### src/rtl/mux_nto1_stream_if.sv
// Stream bundle for the N:1 multiplexer: CHANNELS producer lanes in, one consumer lane out.
interface mux_nto1_stream_if #(
   parameter int WIDTH    = 8,
   parameter int CHANNELS = 4
);
   logic [CHANNELS*WIDTH-1:0] in_data;
   logic [CHANNELS-1:0]       in_valid;
   logic [CHANNELS-1:0]       in_ready;
   logic [WIDTH-1:0]          out_data;
   logic                      out_valid;
   logic                      out_ready;

   modport slave (
      input  in_data, in_valid, out_ready,
      output in_ready, out_data, out_valid
   );

   modport master (
      output in_data, in_valid, out_ready,
      input  in_ready, out_data, out_valid
   );
endinterface

### src/rtl/mux_nto1_stream.sv
// N:1 valid/ready multiplexer with a one-deep registered output.
// STATIC mode holds a commanded channel; SCAN mode round-robins with DWELL beats per channel.
module mux_nto1_stream #(
   parameter  int WIDTH    = 8,
   parameter  int CHANNELS = 4,
   parameter  int DWELL    = 4,
   localparam int SEL_W    = $clog2(CHANNELS)
) (
   input  logic              clk,
   input  logic              rst_n,
   mux_nto1_stream_if.slave  bus,
   input  logic              mode,
   input  logic [SEL_W-1:0]  sel_in,
   input  logic              sel_load,
   output logic [SEL_W-1:0]  cur_sel,
   output logic              sel_err
);
   localparam int               CNT_W     = (DWELL > 1) ? $clog2(DWELL) : 1;
   localparam logic [SEL_W-1:0] LAST_CH   = SEL_W'(CHANNELS - 1);
   localparam logic [CNT_W-1:0] LAST_BEAT = CNT_W'(DWELL - 1);

   typedef enum logic {ST_STATIC = 1'b0, ST_SCAN = 1'b1} state_t;

   state_t           state, state_nxt;
   logic [SEL_W-1:0] sel_nxt;
   logic [CNT_W-1:0] cnt, cnt_nxt;
   logic             err_nxt;
   logic [WIDTH-1:0] pick_data;
   logic             pick_valid, other_valid, sel_ok;
   logic             can_load, accept;
   logic [WIDTH-1:0] data_p1;
   logic             vld_p1;

   function automatic logic [SEL_W-1:0] next_chan(input logic [SEL_W-1:0] s);
      return (s == LAST_CH) ? '0 : s + SEL_W'(1);
   endfunction

   // Channel decode covers only k < CHANNELS, so unused select codes match nothing.
   always_comb begin
      pick_valid  = 1'b0;
      pick_data   = '0;
      other_valid = 1'b0;
      sel_ok      = 1'b0;
      for (int k = 0; k < CHANNELS; k++) begin
         if (cur_sel == SEL_W'(k)) begin
            pick_valid = bus.in_valid[k];
            pick_data  = bus.in_data[k*WIDTH +: WIDTH];
         end else if (bus.in_valid[k]) begin
            other_valid = 1'b1;
         end
         if (sel_in == SEL_W'(k)) sel_ok = 1'b1;
      end
   end

   assign can_load = !vld_p1 || bus.out_ready;
   assign accept   = pick_valid && can_load;

   always_comb begin
      bus.in_ready = '0;
      for (int k = 0; k < CHANNELS; k++) begin
         bus.in_ready[k] = (cur_sel == SEL_W'(k)) && can_load;
      end
   end

   always_comb begin
      state_nxt = mode ? ST_SCAN : ST_STATIC;
      sel_nxt   = cur_sel;
      cnt_nxt   = cnt;
      err_nxt   = 1'b0;
      case (state)
         ST_STATIC: begin
            cnt_nxt = '0;
            if (sel_load) begin
               if (sel_ok) sel_nxt = sel_in;
               else        err_nxt = 1'b1;
            end
         end
         ST_SCAN: begin
            err_nxt = sel_load;
            if (accept) begin
               if (cnt == LAST_BEAT) begin
                  sel_nxt = next_chan(cur_sel);
                  cnt_nxt = '0;
               end else begin
                  cnt_nxt = cnt + CNT_W'(1);
               end
            end else if (!pick_valid && other_valid) begin
               // Idle skip: current lane is empty but someone else has data.
               sel_nxt = next_chan(cur_sel);
               cnt_nxt = '0;
            end
         end
         default: ;
      endcase
   end

   always_ff @(posedge clk or negedge rst_n) begin
      if (!rst_n) begin
         state   <= ST_STATIC;
         cur_sel <= '0;
         cnt     <= '0;
         sel_err <= 1'b0;
      end else begin
         state   <= state_nxt;
         cur_sel <= sel_nxt;
         cnt     <= cnt_nxt;
         sel_err <= err_nxt;
      end
   end

   // Stage p1: output register
   always_ff @(posedge clk or negedge rst_n) begin
      if (!rst_n) begin
         vld_p1  <= 1'b0;
         data_p1 <= '0;
      end else if (accept) begin
         vld_p1  <= 1'b1;
         data_p1 <= pick_data;
      end else if (bus.out_ready) begin
         vld_p1  <= 1'b0;
      end
   end

   assign bus.out_data  = data_p1;
   assign bus.out_valid = vld_p1;
endmodule

### src/flat_wrapper.sv
// flat-port wrapper written by rule: the top's interface ports become plain ports
module mux_nto1_stream_flat 
#(
   parameter  int WIDTH    = 8,
   parameter  int CHANNELS = 4,
   parameter  int DWELL    = 4,
   localparam int SEL_W    = $clog2(CHANNELS)
)
  (clk, rst_n, mode, sel_in, sel_load, cur_sel, sel_err, bus_in_data, bus_in_valid, bus_out_ready, bus_in_ready, bus_out_data, bus_out_valid);
  mux_nto1_stream_if #(.WIDTH(WIDTH), .CHANNELS(CHANNELS)) bus_i ();
  input  logic clk;
  input  logic rst_n;
  input  logic mode;
  input  logic [SEL_W-1:0] sel_in;
  input  logic sel_load;
  output logic [SEL_W-1:0] cur_sel;
  output logic sel_err;
  input wire logic [$bits(bus_i.in_data)-1:0] bus_in_data;
  input wire logic [$bits(bus_i.in_valid)-1:0] bus_in_valid;
  input wire logic [$bits(bus_i.out_ready)-1:0] bus_out_ready;
  output wire logic [$bits(bus_i.in_ready)-1:0] bus_in_ready;
  output wire logic [$bits(bus_i.out_data)-1:0] bus_out_data;
  output wire logic [$bits(bus_i.out_valid)-1:0] bus_out_valid;
  assign bus_i.in_data = bus_in_data;
  assign bus_i.in_valid = bus_in_valid;
  assign bus_i.out_ready = bus_out_ready;
  assign bus_in_ready = bus_i.in_ready;
  assign bus_out_data = bus_i.out_data;
  assign bus_out_valid = bus_i.out_valid;
  mux_nto1_stream #(.WIDTH(WIDTH), .CHANNELS(CHANNELS), .DWELL(DWELL)) u_core (.clk(clk), .rst_n(rst_n), .bus(bus_i), .mode(mode), .sel_in(sel_in), .sel_load(sel_load), .cur_sel(cur_sel), .sel_err(sel_err));
endmodule
### config.mk
export PLATFORM = asap7
export DESIGN_NAME = mux_nto1_stream_flat
export DESIGN_NICKNAME = d
export VERILOG_FILES = /design/src/rtl/mux_nto1_stream_if.sv /design/src/rtl/mux_nto1_stream.sv /design/src/flat_wrapper.sv
export SDC_FILE = /design/constraint.sdc
export NUM_CORES = 1
export LEC_CHECK = 0
export BUFFER_PORTS_ARGS = -buffer_cell BUFx2_ASAP7_75t_R
export CORE_AREA = 1 1 8.6 8.8
export CORNER = BC
export CTS_BUF_LIST = BUFx4_ASAP7_75t_R BUFx8_ASAP7_75t_R
export DETAILED_ROUTE_END_ITERATION = 10
export DIE_AREA = 0 0 9.6 9.8
export MAX_ROUTING_LAYER = M5
export SLEW_MARGIN = 10
export SYNTH_ARGS = -nofsm -noshare
export SYNTH_HDL_FRONTEND = slang
export SYNTH_SLANG_ARGS = --single-unit
### constraint.sdc
# times in ps, capacitances in fF
create_clock -name clk -period 410 [get_ports clk]
set_clock_uncertainty 15 [all_clocks]
set_input_delay 61.5 -clock clk [delete_from_list [all_inputs] [get_ports clk]]
set_output_delay 61.5 -clock clk [all_outputs]
set_load 5 [all_outputs]
==> results of run 1 <==
==> logic make-up after synthesis <==
logic type,count (synthesis),synth area share
AO/OA/AOI/OAI,50,0.3054
AND/OR/NAND/NOR,48,0.2557
buffers and inverters,25,0.09599
flip-flops,15,0.3403
other,1,0.002618
==> layer usage <==
layer	vias to the layer above	wire (um)	track usage
M7	-	0	-
M6	0	0	-
M5	0	34	0.03657
M4	36	22	0.01119
M3	84	180	0.09862
M2	734	152	0.1202
M1	592	-	-
==> final cells by class <==
type | instances | share of cell area
sequential | 15 | 0.2490
tie | 15 | 0.02874
tap | 56 | 0.07152
clock buffer | 4 | 0.01788
inverter | 16 | 0.03321
multi-input combinational | 98 | 0.4106
timing repair buffer | 59 | 0.1890
==> power breakdown <==
part | internal (uW) | leakage, uW | switching [uW]
Combinational | 151 | 0.00988 | 163
Sequential | 85.8 | 0.00172 | 21.1
Clock | 23.2 | 0.000304 | 17.3
==> sequential cells by signal, indices dropped and copies added (netlist names) <==
register / flops
u_core.cnt: 2
u_core.sel_err: 1
u_core.cur_sel: 2
u_core.bus.out_data: 8
u_core.bus.out_valid: 1
u_core.state: 1
==> cells in the final DEF (no fill, tap or decap) <==
cell type	n
AND2x2_ASAP7_75t_R	22
AND3x1_ASAP7_75t_R	3
AO21x1_ASAP7_75t_R	30
AO21x2_ASAP7_75t_R	1
AO22x2_ASAP7_75t_R	1
AO32x1_ASAP7_75t_R	1
AOI21x1_ASAP7_75t_R	2
BUFx2_ASAP7_75t_R	58
BUFx3_ASAP7_75t_R	1
BUFx4_ASAP7_75t_R	4
DFFASRHQNx1_ASAP7_75t_R	15
INVx1_ASAP7_75t_R	14
INVx2_ASAP7_75t_R	1
INVx4_ASAP7_75t_R	1
NAND2x1_ASAP7_75t_R	2
NOR2x1_ASAP7_75t_R	5
OA211x2_ASAP7_75t_R	9
OA21x2_ASAP7_75t_R	1
OA222x2_ASAP7_75t_R	1
OAI21x1_ASAP7_75t_R	1
OAI22x1_ASAP7_75t_R	3
OR2x2_ASAP7_75t_R	11
OR3x1_ASAP7_75t_R	2
OR4x1_ASAP7_75t_R	1
OR5x1_ASAP7_75t_R	2
TIEHIx1_ASAP7_75t_R	15
==> through the flow <==
step	utilization	cell area, um^2	hold WS [ps]	total power [uW]
floorplan	-	17.32	26.96	382.5
global placement	0.3923	22.42	28.28	422.4
detailed placement	0.3923	22.42	28.68	423.6
CTS	0.3995	22.83	7.691	463.6
global route	0.3995	22.83	7.004	480.4
finish	0.3995	22.83	7.721	461.0
==> critical path: cells and delay by family, from the launching register on <==
family | cells | cell delay, ps
and+or+nand+nor | 1 | 28
buffers and inverters | 3 | 106
DFF | 1 | 39
==> synthesized netlist by cell type <==
| master | number | share of area |
|---|---|---|
| BUFx2_ASAP7_75t_R | 4 | 0.017 |
| TIEHIx1_ASAP7_75t_R | 1 | 0.0026 |
| OA211x2_ASAP7_75t_R | 9 | 0.063 |
| OR4x1_ASAP7_75t_R | 1 | 0.0061 |
| OA21x2_ASAP7_75t_R | 1 | 0.0061 |
| INVx4_ASAP7_75t_R | 1 | 0.0052 |
| NAND2x1_ASAP7_75t_R | 2 | 0.010 |
| INVx1_ASAP7_75t_R | 14 | 0.037 |
| AND2x2_ASAP7_75t_R | 22 | 0.12 |
| NOR2x1_ASAP7_75t_R | 5 | 0.026 |
| OR3x1_ASAP7_75t_R | 2 | 0.010 |
| OR2x2_ASAP7_75t_R | 11 | 0.058 |
| INVx2_ASAP7_75t_R | 1 | 0.0035 |
| AOI21x1_ASAP7_75t_R | 2 | 0.014 |
| BUFx6f_ASAP7_75t_R | 2 | 0.017 |
| AND3x1_ASAP7_75t_R | 3 | 0.016 |
| AO21x2_ASAP7_75t_R | 1 | 0.0061 |
| OA222x2_ASAP7_75t_R | 1 | 0.010 |
| AO21x1_ASAP7_75t_R | 30 | 0.16 |
| BUFx3_ASAP7_75t_R | 3 | 0.016 |
| DFFASRHQNx1_ASAP7_75t_R | 15 | 0.34 |
| OR5x1_ASAP7_75t_R | 2 | 0.014 |
| AO22x2_ASAP7_75t_R | 1 | 0.0087 |
| OAI22x1_ASAP7_75t_R | 3 | 0.026 |
| OAI21x1_ASAP7_75t_R | 1 | 0.0070 |
| AO32x1_ASAP7_75t_R | 1 | 0.0070 |
==> worst paths after layout <==
kind / start / endpoint / slack, ps / depth (start not counted)
min: mode / u_core.state / 8 / 1
max reg2reg: u_core.cur_sel[0] / u_core.cur_sel[0] / 132 / 7
max: u_core.cur_sel[0] / bus_in_ready[1] / 117 / 4
min in group asynchronous: rst_n / u_core.bus.out_data[7] / 13 / 1
max in group asynchronous: rst_n / u_core.bus.out_data[6] / 355 / 1
min reg2reg: u_core.cnt[1] / u_core.cnt[1] / 29 / 1
==> reports/results.env, run 1 <==
STATUS='completed'
DP.CELLS=259
POWERDENSITY_mW_PER_MM2=20190
POSTSYNTHAREAPERCELL_UM2=0.1202
DRC_ERRORS=0
FOOTPRINT_OF_THE_MULTI_INPUT_GATES_UM2=9.375
TIMING.FINAL.HOLD_VIOLATIONS=0
VIAS_PER_CELL=5.498
GRT.OVERFLOW.TOTAL=0
PLACE_CONGESTION=0.5425
DRT_PRE_ANTENNA_ITERS=4
DIE-HEIGHT_UM=9.800
CLOCK_PATH_BUFFERS=2
GRT_SETUP_UNREPAIRED='no'
STDCELL_COUNT=263
GRT_PASS1_WL_UM=656
CP_DATA_REQUIRED_TIME_PS=334
FILLCELLCOUNT=321
CTS-BUFFERS-INSERTED=3
POST-CTS-SETUP-BUFFER-COUNT=0
WORST_MIN_DELAY_PATH_CLASS='primary input to flop'
NUM-NETS-FINAL=251
TIMING.MAX_SLEW.REL_SLACK=0.6571
TIMING.CRITICAL_PATH.FROM_TYPE='flop'
MAX-VDD-IR-DROP_mV=2.892
DETAIL_ROUTE.ITER0.VIOLATIONS=34
CTS-ROOT-BUF='BUFx4_ASAP7_75t_R'
CTS.CLK_SLEW.WORST_PATHS_PS=14
AVGROUTEDWIREPERCELL_UM=1.479
SETUP_VIOLATIONS=0
TIGHTESTPINTRANSITION_PS=109.7
MAX_FREQ_GHz=3.417
POST_SYNTH_NUM_CELL_TYPES=26
CRIT_PATH_DAT_PS=216
CTSHOLDBUFFERS=0
PRE_CTS_SLACK_PS=135.8
LEAKAGE_POWER_uW=0.01190
SEQ_AREA_FRAC_SYNTH=0.3403
YOSYSWARNINGCOUNT=1
GRT_USAGE=0.07043
INSERTEDDIODECOUNT=0
MIN_PERIOD_PS=292.6
GRT_PASS1_VIAS=1523
CTS.REPAIR.RESIZED=0
SYNTH.CELL_AREA_UM2=16.71
CTS_SINKS=15
WORST_SETUP_PATH_END_KIND='output port'
TIMING_MAX_TRANSITION_VIOLATIONS_FINAL=0
SYNTH_REGISTER_BITS=15
CELLS_ALONG_THE_CRITICAL_PATH='BUFx3 > INVx1 > AND3x1 > BUFx2'
DIE-AREA_UM2=94.08
BIGGEST_CELL_DELAY_ALONG_THE_CRITICAL_PATH_PS=58
CORE_UM2=57.15
INITIAL_CORE_UTIL=0.2924
H_TREE_DEPTH_REPORTED_BY_CTS=1
ANTENNA_VIOLATING_NETS_REMAINING=0
PATH_CLASS='flop to output port'
CRIT_FANOUT=25
GRT_MAX_DEGREE=26
DIE_W_UM=9.600
SYNTHCELLS=139
DETAILEDPLACEMENTHPWL_UM=319.1
CORE.ROWCOUNT=28
PIN_COUNT=59
ROUTED-VIA-COUNT=1446
FIN_CRIT_SH=0.7137
FINAL_LAYOUT_SIZE_SUFFIX_GT1_FRAC=0.5362
CTS_TREE='built'
FINALWIRELENGTH_UM=389
LAYOUT.AREA.SEQ_UM2=5.686
FLOW.AREA_GROWTH_FROM_SYNTHESIS_PCT=36.65
TNS_PS=0
MAXCAPVIOLCOUNT=0
FINAL_CRITICAL_PATH_SETUP_SLACK_PS=117.4
PLACE.PORT_BUFFERS=58
INSERTION_DELAY_PS=37
CP_SLOWEST_CELL='INVx1_ASAP7_75t_R'
(Power assumes the default switching activity.)
==> run 2, diff against run 1 <==
Settings changed: ABC_AREA from default to 1, CORE_AREA 1 1 8.6 8.8 to 1 1 8.9 9.1, DIE_AREA 0 0 9.6 9.8 to 0 0 9.9 10.1.
Clock period 410 ps to 247 ps, I/O delays scaled along.
==> run 2 against run 1 <==
  * The run now ends with negative hold slack unresolved
  * Synthesized area up 7.2%
  * Final cell count up 7.6%
  * Clock power up 52%
  * First-iteration DRC count down 8.8%
  * Clock-buffer cell count down 1
  * Combinational power up 91%
==> reports/results.env, run 2 <==
STATUS='finished, violations left'
FAILING_CHECKS='negative hold slack'
FINAL_CELL_AREA_UM2=25.14
MAXCAPVIOLCOUNT=0
CLOCK_PATH_BUFFERS=2
TIMING.MAX_SLEW.REL_SLACK=0.7878
DETAIL_ROUTE.ITER0.VIOLATIONS=31
LEAKAGE_POWER_uW=0.01243
POST-CTS-SETUP-BUFFER-COUNT=0
FINAL_COMMON_CELL='BUFx2_ASAP7_75t_R'
SYNTHTOPCELLSBYAREA='DFFASRHQNx1_ASAP7_75t_R 32%, OAI21x1_ASAP7_75t_R 7.2%, AND2x2_ASAP7_75t_R 6.8%'
SHARE_OF_SYNTHESIZED_REGISTERS_CARRYING_AN_ASYNC_SET_OR_RESET=1.000
TIMING.FINAL.HOLD_VIOLATIONS=4
DIE_W_UM=9.900
CRIT_FANOUT=7
M4WIRELENGTH_UM=32
CRITICAL_PATH.STARTPOINT='u_core.cur_sel[0]'
SEQUENTIALPOWERSHARE=0.202
FIN_CRIT_SH=0.9766
CTS.CLK_SLEW.WORST_PATHS_PS=15
NUM-NETS-FINAL=269
ROUTED-VIA-COUNT=1477
SETUP_VIOLATIONS=0
CTS-ROOT-BUF='BUFx4_ASAP7_75t_R'
SHARE_CLK_OF_TOTAL_POWER=0.074
PLACEDINSTANCEAREA_UM2=24.35
CTS-BUFFERS-INSERTED=3
FLIP_FLOP_COUNT_OF_THE_LARGEST_REGISTER_AFTER_LAYOUT=8
INSERTEDDIODECOUNT=0
CELLINTERNALPOWER_uW=431.2
PIN_COUNT=59
PLACE_CONGESTION=0.5386
MAX_FREQ_GHz=4.146
CRIT_PATH_DAT_PS=189
VIAS_PER_CELL=5.219
AVGROUTEDWIREPERCELL_UM=1.484
GRT_USAGE=0.06831
FINAL_LAYOUT_SIZE_SUFFIX_GT1_FRAC=0.4756
INSERTION_DELAY_PS=37
CORE.ROWCOUNT=29
SYNTH.CELL_AREA_UM2=17.90
TOP_LAYER_USED='M5'
CORE_UM2=61.31
PATH_CLASS='flop to output port'
CELLS_ALONG_THE_CRITICAL_PATH='BUFx3 > NAND2x1 > NOR2x1 > BUFx2'
DP.CELLS=275
REG2REG_SLACK_PS=15
TOTAL_SWITCHING_POWER_uW=398.3
SEQ_AREA_FRAC_SYNTH=0.3176
PLACE.PORT_BUFFERS=58
GRT_PASS1_VIAS=1457
CP_DATA_REQUIRED_TIME_PS=195
DETAILEDPLACEMENTHPWL_UM=356.4
LAYOUT.AREA.SEQ_UM2=5.686
MOSTFREQUENTLAYOUTCELLS='62 x BUFx2_ASAP7_75t_R, 24 x INVx1_ASAP7_75t_R, 15 x DFFASRHQNx1_ASAP7_75t_R, 15 x TIEHIx1_ASAP7_75t_R, 14 x AND2x2_ASAP7_75t_R'
GRT_PASS1_WL_UM=669
INITIAL_CORE_UTIL=0.2920
COMBINATIONALPOWERSHARE=0.724
H_TREE_DEPTH_REPORTED_BY_CTS=1
FINALWIRELENGTH_UM=420
WL_M3_UM=186
YOSYSWARNINGCOUNT=1
PRE_CTS_SLACK_PS=16.49
RR_WORST_DEPTH=8
TIMING.CRITICAL_PATH.DEPTH=4
ANTENNA_VIOLATING_NETS_REMAINING=0
NET_SW_FRAC=0.4802
SYNTH.CELLS.MOST_FREQUENT='24 x INVx1_ASAP7_75t_R, 15 x DFFASRHQNx1_ASAP7_75t_R, 14 x AND2x2_ASAP7_75t_R'
GRT.OVERFLOW.TOTAL=0
STDCELL_COUNT=283
DRC_ERRORS=0
SYNTH_REGISTER_BITS=15
MIN_PERIOD_PS=241.2
CTS_SINKS=15
MAX-VDD-IR-DROP_mV=5.178
FINAL_CRITICAL_PATH_SETUP_SLACK_PS=5.780
TIMING_MAX_TRANSITION_VIOLATIONS_FINAL=0
FOOTPRINT_OF_THE_MULTI_INPUT_GATES_UM2=10.16
WORST_MIN_DELAY_PATH_CLASS='primary input to asynchronous set/reset pin'
CTS_TREE='built'
WL_M2_UM=179
BIGGEST_CELL_DELAY_ALONG_THE_CRITICAL_PATH_PS=68
TIMING.CRITICAL_PATH.FROM_TYPE='flop'
FLOW.AREA_GROWTH_FROM_SYNTHESIS_PCT=40.39
SYNTHCELLS=143
POWERDENSITY_mW_PER_MM2=33000
CP_SLOWEST_CELL='DFFASRHQNx1_ASAP7_75t_R'
POSTSYNTHAREAPERCELL_UM2=0.1252
TOTAL_POWER_uW=829.5
DIE-AREA_UM2=99.99
GRT_MAX_DEGREE=16
FILLCELLCOUNT=353
SYNTHDOMINANTAREACELLTYPE='DFFASRHQNx1_ASAP7_75t_R'
WORST_SETUP_PATH_END_KIND='output port'
CRIT_BUF_INV=2
HOLD-WORST-SLACK_PS=-0.5012
POST_SYNTH_NUM_CELL_TYPES=23
TNS_PS=0
DIE-HEIGHT_UM=10.10
DRT_PRE_ANTENNA_ITERS=2
TIGHTESTPINTRANSITION_PS=67.89
R2R_START='u_core.cur_sel[0]'
SYNTH.TOP_CELL.AREA_SHARE=0.3176
SYNTH.MOST_COMMON_CELL='INVx1_ASAP7_75t_R'
CP_TOP_FAMILY='flip-flops'
WORST_R2R_ENDPOINT='u_core.cur_sel[0]'
GRT_SETUP_UNREPAIRED='no'
YOSYS_MOST_USED_DFF='DFFASRHQNx1_ASAP7_75t_R'
==> run 2: cell count changes in the layout (fill, tap and decap cells not counted), sizes merged, moves of 6 or more <==
cell,previous run,this run
INV,16,30
AO22,1,7
NOR2,5,14
OAI21,1,11
OA22,0,7
OA211,9,0
BUF,63,72
AO21,31,11
NAND2,2,12
OR2,11,1
AND2,22,14
==> run 2: cell families (layout without fill, tap and decap cells) <==
kind of cell / after synthesis / after routing / share of synthesized area
simple gates: 51 / 51 / 0.2899
buf+inv: 34 / 102 / 0.1156
flops: 15 / 15 / 0.3176
compound gates: 42 / 42 / 0.2744
other cells: 1 / 15 / 0.002443
==> run 2: through the flow <==
step	utilization	hold slack (ps)
finish	0.4100	-0.5012
global route	0.4100	0.4489
CTS	0.4093	0.02826
detailed placement	0.3971	23.16
global placement	0.3971	23.13
floorplan	-	5.147
==> run 2: layout make-up <==
cell class | count | share of cell area
inverters | 29 | 0.05510
flip-flops and latches | 15 | 0.2262
clock buffers | 3 | 0.01218
well taps | 58 | 0.06729
repair buffers | 69 | 0.2065
tie cells | 15 | 0.02610
clock inverters | 1 | 0.002320
multi-input cells | 93 | 0.4043
==> run 2: routing by layer <==
layer,up-vias,track usage
M7,-,-
M4,25,0.01987
M3,77,0.1021
M2,765,0.1164
M1,610,-
M5,0,0.01769
M6,0,-
==> run 2: worst reg2reg max path: stages, from the launching register on <==
cell and delay (ps):
DFFASRHQNx1_ASAP7_75t_R 69, INVx3_ASAP7_75t_R 20, NAND3x1_ASAP7_75t_R 15, NAND2x1_ASAP7_75t_R 12, OAI21x1_ASAP7_75t_R 30, NOR2x2_ASAP7_75t_R 17
NAND2x2_ASAP7_75t_R 19, NAND3x1_ASAP7_75t_R 14, NAND2x2_ASAP7_75t_R 9
==> run 2: worst max-delay path by stage <==
| stage | slack, ps | end |
|---|---|---|
| 2_1_floorplan | 39 | u_core.cur_sel[1] |
| 4_1_cts | 0.002 | bus_in_ready[1] |
| 6_report | 6 | bus_in_ready[0] |
| 3_3_place_gp | 21 | u_core.cur_sel[0] |
| 3_5_place_dp | 16 | u_core.cur_sel[0] |
| 5_1_grt | 0.6 | bus_in_ready[0] |
==> run 2: repair_timing <==
action                                 CTS  global route
gates resized for setup                  2             2
setup endpoints to repair                1             1
endpoints found under the hold margin   17             0
hold buffers                             4             0
pin swaps                                0             0
==> run 2: power by group through the flow <==
stage	clock network (uW)	logic (uW)	registers, uW
after floorplan	0	501	165
after global placement	0	595	169
after detailed placement	0	596	170
after CTS	63.0	604	168
after global routing	65.0	627	170
final	61.4	600	168
==> run 3, diff against run 2 <==
Settings changed: CAP_MARGIN from default to 5, CELL_PAD_IN_SITES_DETAIL_PLACEMENT from default to 1, CELL_PAD_IN_SITES_GLOBAL_PLACEMENT from default to 1, CORE_AREA 1 1 8.9 9.1 to 1 1 8.4 8.6, DIE_AREA 0 0 9.9 10.1 to 0 0 9.4 9.6, PLACE_DENSITY_LB_ADDON from default to 0.1.
==> run 3 against run 2 <==
  * The run now ends clean
  * Critical path type unchanged
  * Register-to-register slack better by 9.7 ps
  * Clock power is 1% higher
  * Die area is 9.8% lower
  * Highest routed layer unchanged
  * Core utilization is 6.4 points higher
  * Critical endpoint is now bus_in_ready[1]
  * Final area is 0.99% higher
  * Sequential cell count stayed put
  * Combinational power is 4.8% higher
  * Non-clock buffer count is 5 higher
  * Final cell count is 0.35% higher
==> reports/results.env, run 3 (synthesis results as in run 2) <==
GRT_USAGE=0.08942
PATH_CLASS='flop to output port'
DETAIL_ROUTE.ITER0.VIOLATIONS=30
FILLCELLCOUNT=415
CORE.ROWCOUNT=27
DIE-AREA_UM2=90.24
PLACE.PORT_BUFFERS=58
INITIAL_CORE_UTIL=0.3344
POWERDENSITY_mW_PER_MM2=33800
CRIT_FANOUT=12
CTS-ROOT-BUF='BUFx4_ASAP7_75t_R'
TIMING.CRITICAL_PATH.FROM_TYPE='flop'
SETUP_VIOLATIONS=0
PRE_CTS_SLACK_PS=17.83
CP_TOP_FAMILY='flip-flops'
GRT_MAX_DEGREE=16
TNS_PS=0
FLOW.AREA_GROWTH_FROM_SYNTHESIS_PCT=41.78
CP_DATA_REQUIRED_TIME_PS=195
MAX-VDD-IR-DROP_mV=4.657
CP_SLOWEST_CELL='DFFASRHQNx1_ASAP7_75t_R'
DIE_W_UM=9.400
NUM-NETS-FINAL=274
STATUS='completed'
CTS-BUFFERS-INSERTED=3
TIMING.MAX_SLEW.REL_SLACK=0.8112
H_TREE_DEPTH_REPORTED_BY_CTS=1
INSERTION_DELAY_PS=38
LEAKAGE_POWER_uW=0.01272
CLOCK_PATH_BUFFERS=2
MOSTFREQUENTLAYOUTCELLS='62 x BUFx2_ASAP7_75t_R, 24 x INVx1_ASAP7_75t_R, 15 x DFFASRHQNx1_ASAP7_75t_R, 15 x TIEHIx1_ASAP7_75t_R, 14 x AND2x2_ASAP7_75t_R'
FINAL_COMMON_CELL='BUFx2_ASAP7_75t_R'
MAX_FREQ_GHz=4.157
MAXCAPVIOLCOUNT=0
CELLS_ALONG_THE_CRITICAL_PATH='INVx2 > BUFx3 > NOR2x2 > AND2x2 > BUFx2'
GRT_PASS1_VIAS=1686
DIE-HEIGHT_UM=9.600
CORE_UM2=53.54
FINAL_CRITICAL_PATH_SETUP_SLACK_PS=6.453
GRT_SETUP_UNREPAIRED='no'
FLIP_FLOP_COUNT_OF_THE_LARGEST_REGISTER_AFTER_LAYOUT=8
CTS_TREE='built'
FINALWIRELENGTH_UM=479
CRIT_PATH_DAT_PS=189
TIGHTESTPINTRANSITION_PS=60.43
ROUTED-VIA-COUNT=1578
DRC_ERRORS=0
PIN_COUNT=59
ANTENNA_VIOLATING_NETS_REMAINING=0
TIMING.FINAL.HOLD_VIOLATIONS=0
WORST_MIN_DELAY_PATH_CLASS='primary input to asynchronous set/reset pin'
GRT_PASS1_WL_UM=779
DRT_PRE_ANTENNA_ITERS=2
AVGROUTEDWIREPERCELL_UM=1.687
MIN_PERIOD_PS=240.5
DETAILEDPLACEMENTHPWL_UM=394.5
GRT.OVERFLOW.TOTAL=0
FINAL_LAYOUT_SIZE_SUFFIX_GT1_FRAC=0.4870
CTS_SINKS=15
WORST_SETUP_PATH_END_KIND='output port'
INSERTEDDIODECOUNT=0
PLACE_CONGESTION=0.5441
TIMING_MAX_TRANSITION_VIOLATIONS_FINAL=0
CTS.CLK_SLEW.WORST_PATHS_PS=14
BIGGEST_CELL_DELAY_ALONG_THE_CRITICAL_PATH_PS=57
VIAS_PER_CELL=5.556
CRIT_BUF_INV=3
FIN_CRIT_SH=0.9739
==> run 3: metrics by stage <==
stage | util | instance area [um^2] | hold WS [ps] | instances | total power (uW)
3_3_place_gp | 0.4510 | 24.14 | 23.18 | 270 | 764.3
2_1_floorplan | - | 18.52 | 5.147 | 157 | 666.7
4_1_cts | 0.4709 | 25.21 | 1.041 | 282 | 854.9
6_report | 0.4741 | 25.38 | 0.5197 | 284 | 857.9
5_1_grt | 0.4741 | 25.38 | 1.158 | 284 | 893.2
3_5_place_dp | 0.4510 | 24.14 | 23.25 | 270 | 769.4
==> run 3: worst register-to-register path, stage delays in order (launching register included) <==
cell,delay (ps)
DFFASRHQNx1_ASAP7_75t_R,57
BUFx3_ASAP7_75t_R,23
BUFx3_ASAP7_75t_R,14
NAND3x1_ASAP7_75t_R,10
NAND2x1_ASAP7_75t_R,12
OAI21x1_ASAP7_75t_R,20
BUFx3_ASAP7_75t_R,26
NAND2x1_ASAP7_75t_R,13
NOR2x1_ASAP7_75t_R,9
AO21x1_ASAP7_75t_R,12
==> run 3: final cells by class <==
class                           instances  area (um^2)  area share
Clock inverter                          1      0.05832    0.002298
Tie cell                               15       0.6561     0.02585
Multi-Input combinational cell         93        10.16      0.4003
Timing Repair Buffer                   74        5.570      0.2194
Inverter                               29        1.371     0.05399
Sequential cell                        15        5.686      0.2240
Clock buffer                            3       0.3062     0.01206
Tap cell                               54        1.575     0.06203
==> run 3: worst paths after layout <==
check | startpoint | endpoint | slack (ps) | cells after the start
max | u_core.cur_sel[1] | bus_in_ready[1] | 6 | 5
min | rst_n | u_core.bus.out_data[5] | 0.5 | 2
max reg2reg | u_core.cur_sel[1] | u_core.cnt[0] | 24 | 9
min reg2reg | u_core.cnt[1] | u_core.cnt[1] | 25 | 1
max in group asynchronous | rst_n | u_core.bus.out_data[4] | 206 | 2
min in group clk | mode | u_core.state | 6 | 3
==> run 3: repair_timing <==
item                       in CTS  in global routing
hold buffers                    4                  0
hold endpoints to repair       17                  0
setup buffers                   4                  2
gates resized for setup         1                  0
setup endpoints to repair       3                  1
==> run 3: routing by layer <==
metal  vias to the layer above  wire length (um)  global-route usage
M1                         620                 -                   -
M2                         835               172              0.1315
M3                          86               244              0.1542
M4                          37                30             0.01597
M5                           0                31             0.03019
M6                           0                 0                   -
M7                           -                 0                   -
==> run 3: report_power, final <==
part	switching [uW]	internal (uW)	leakage, uW
registers	25.8	141	0.00170
clock network	31.7	30.4	0.000261
logic	354	275	0.0108
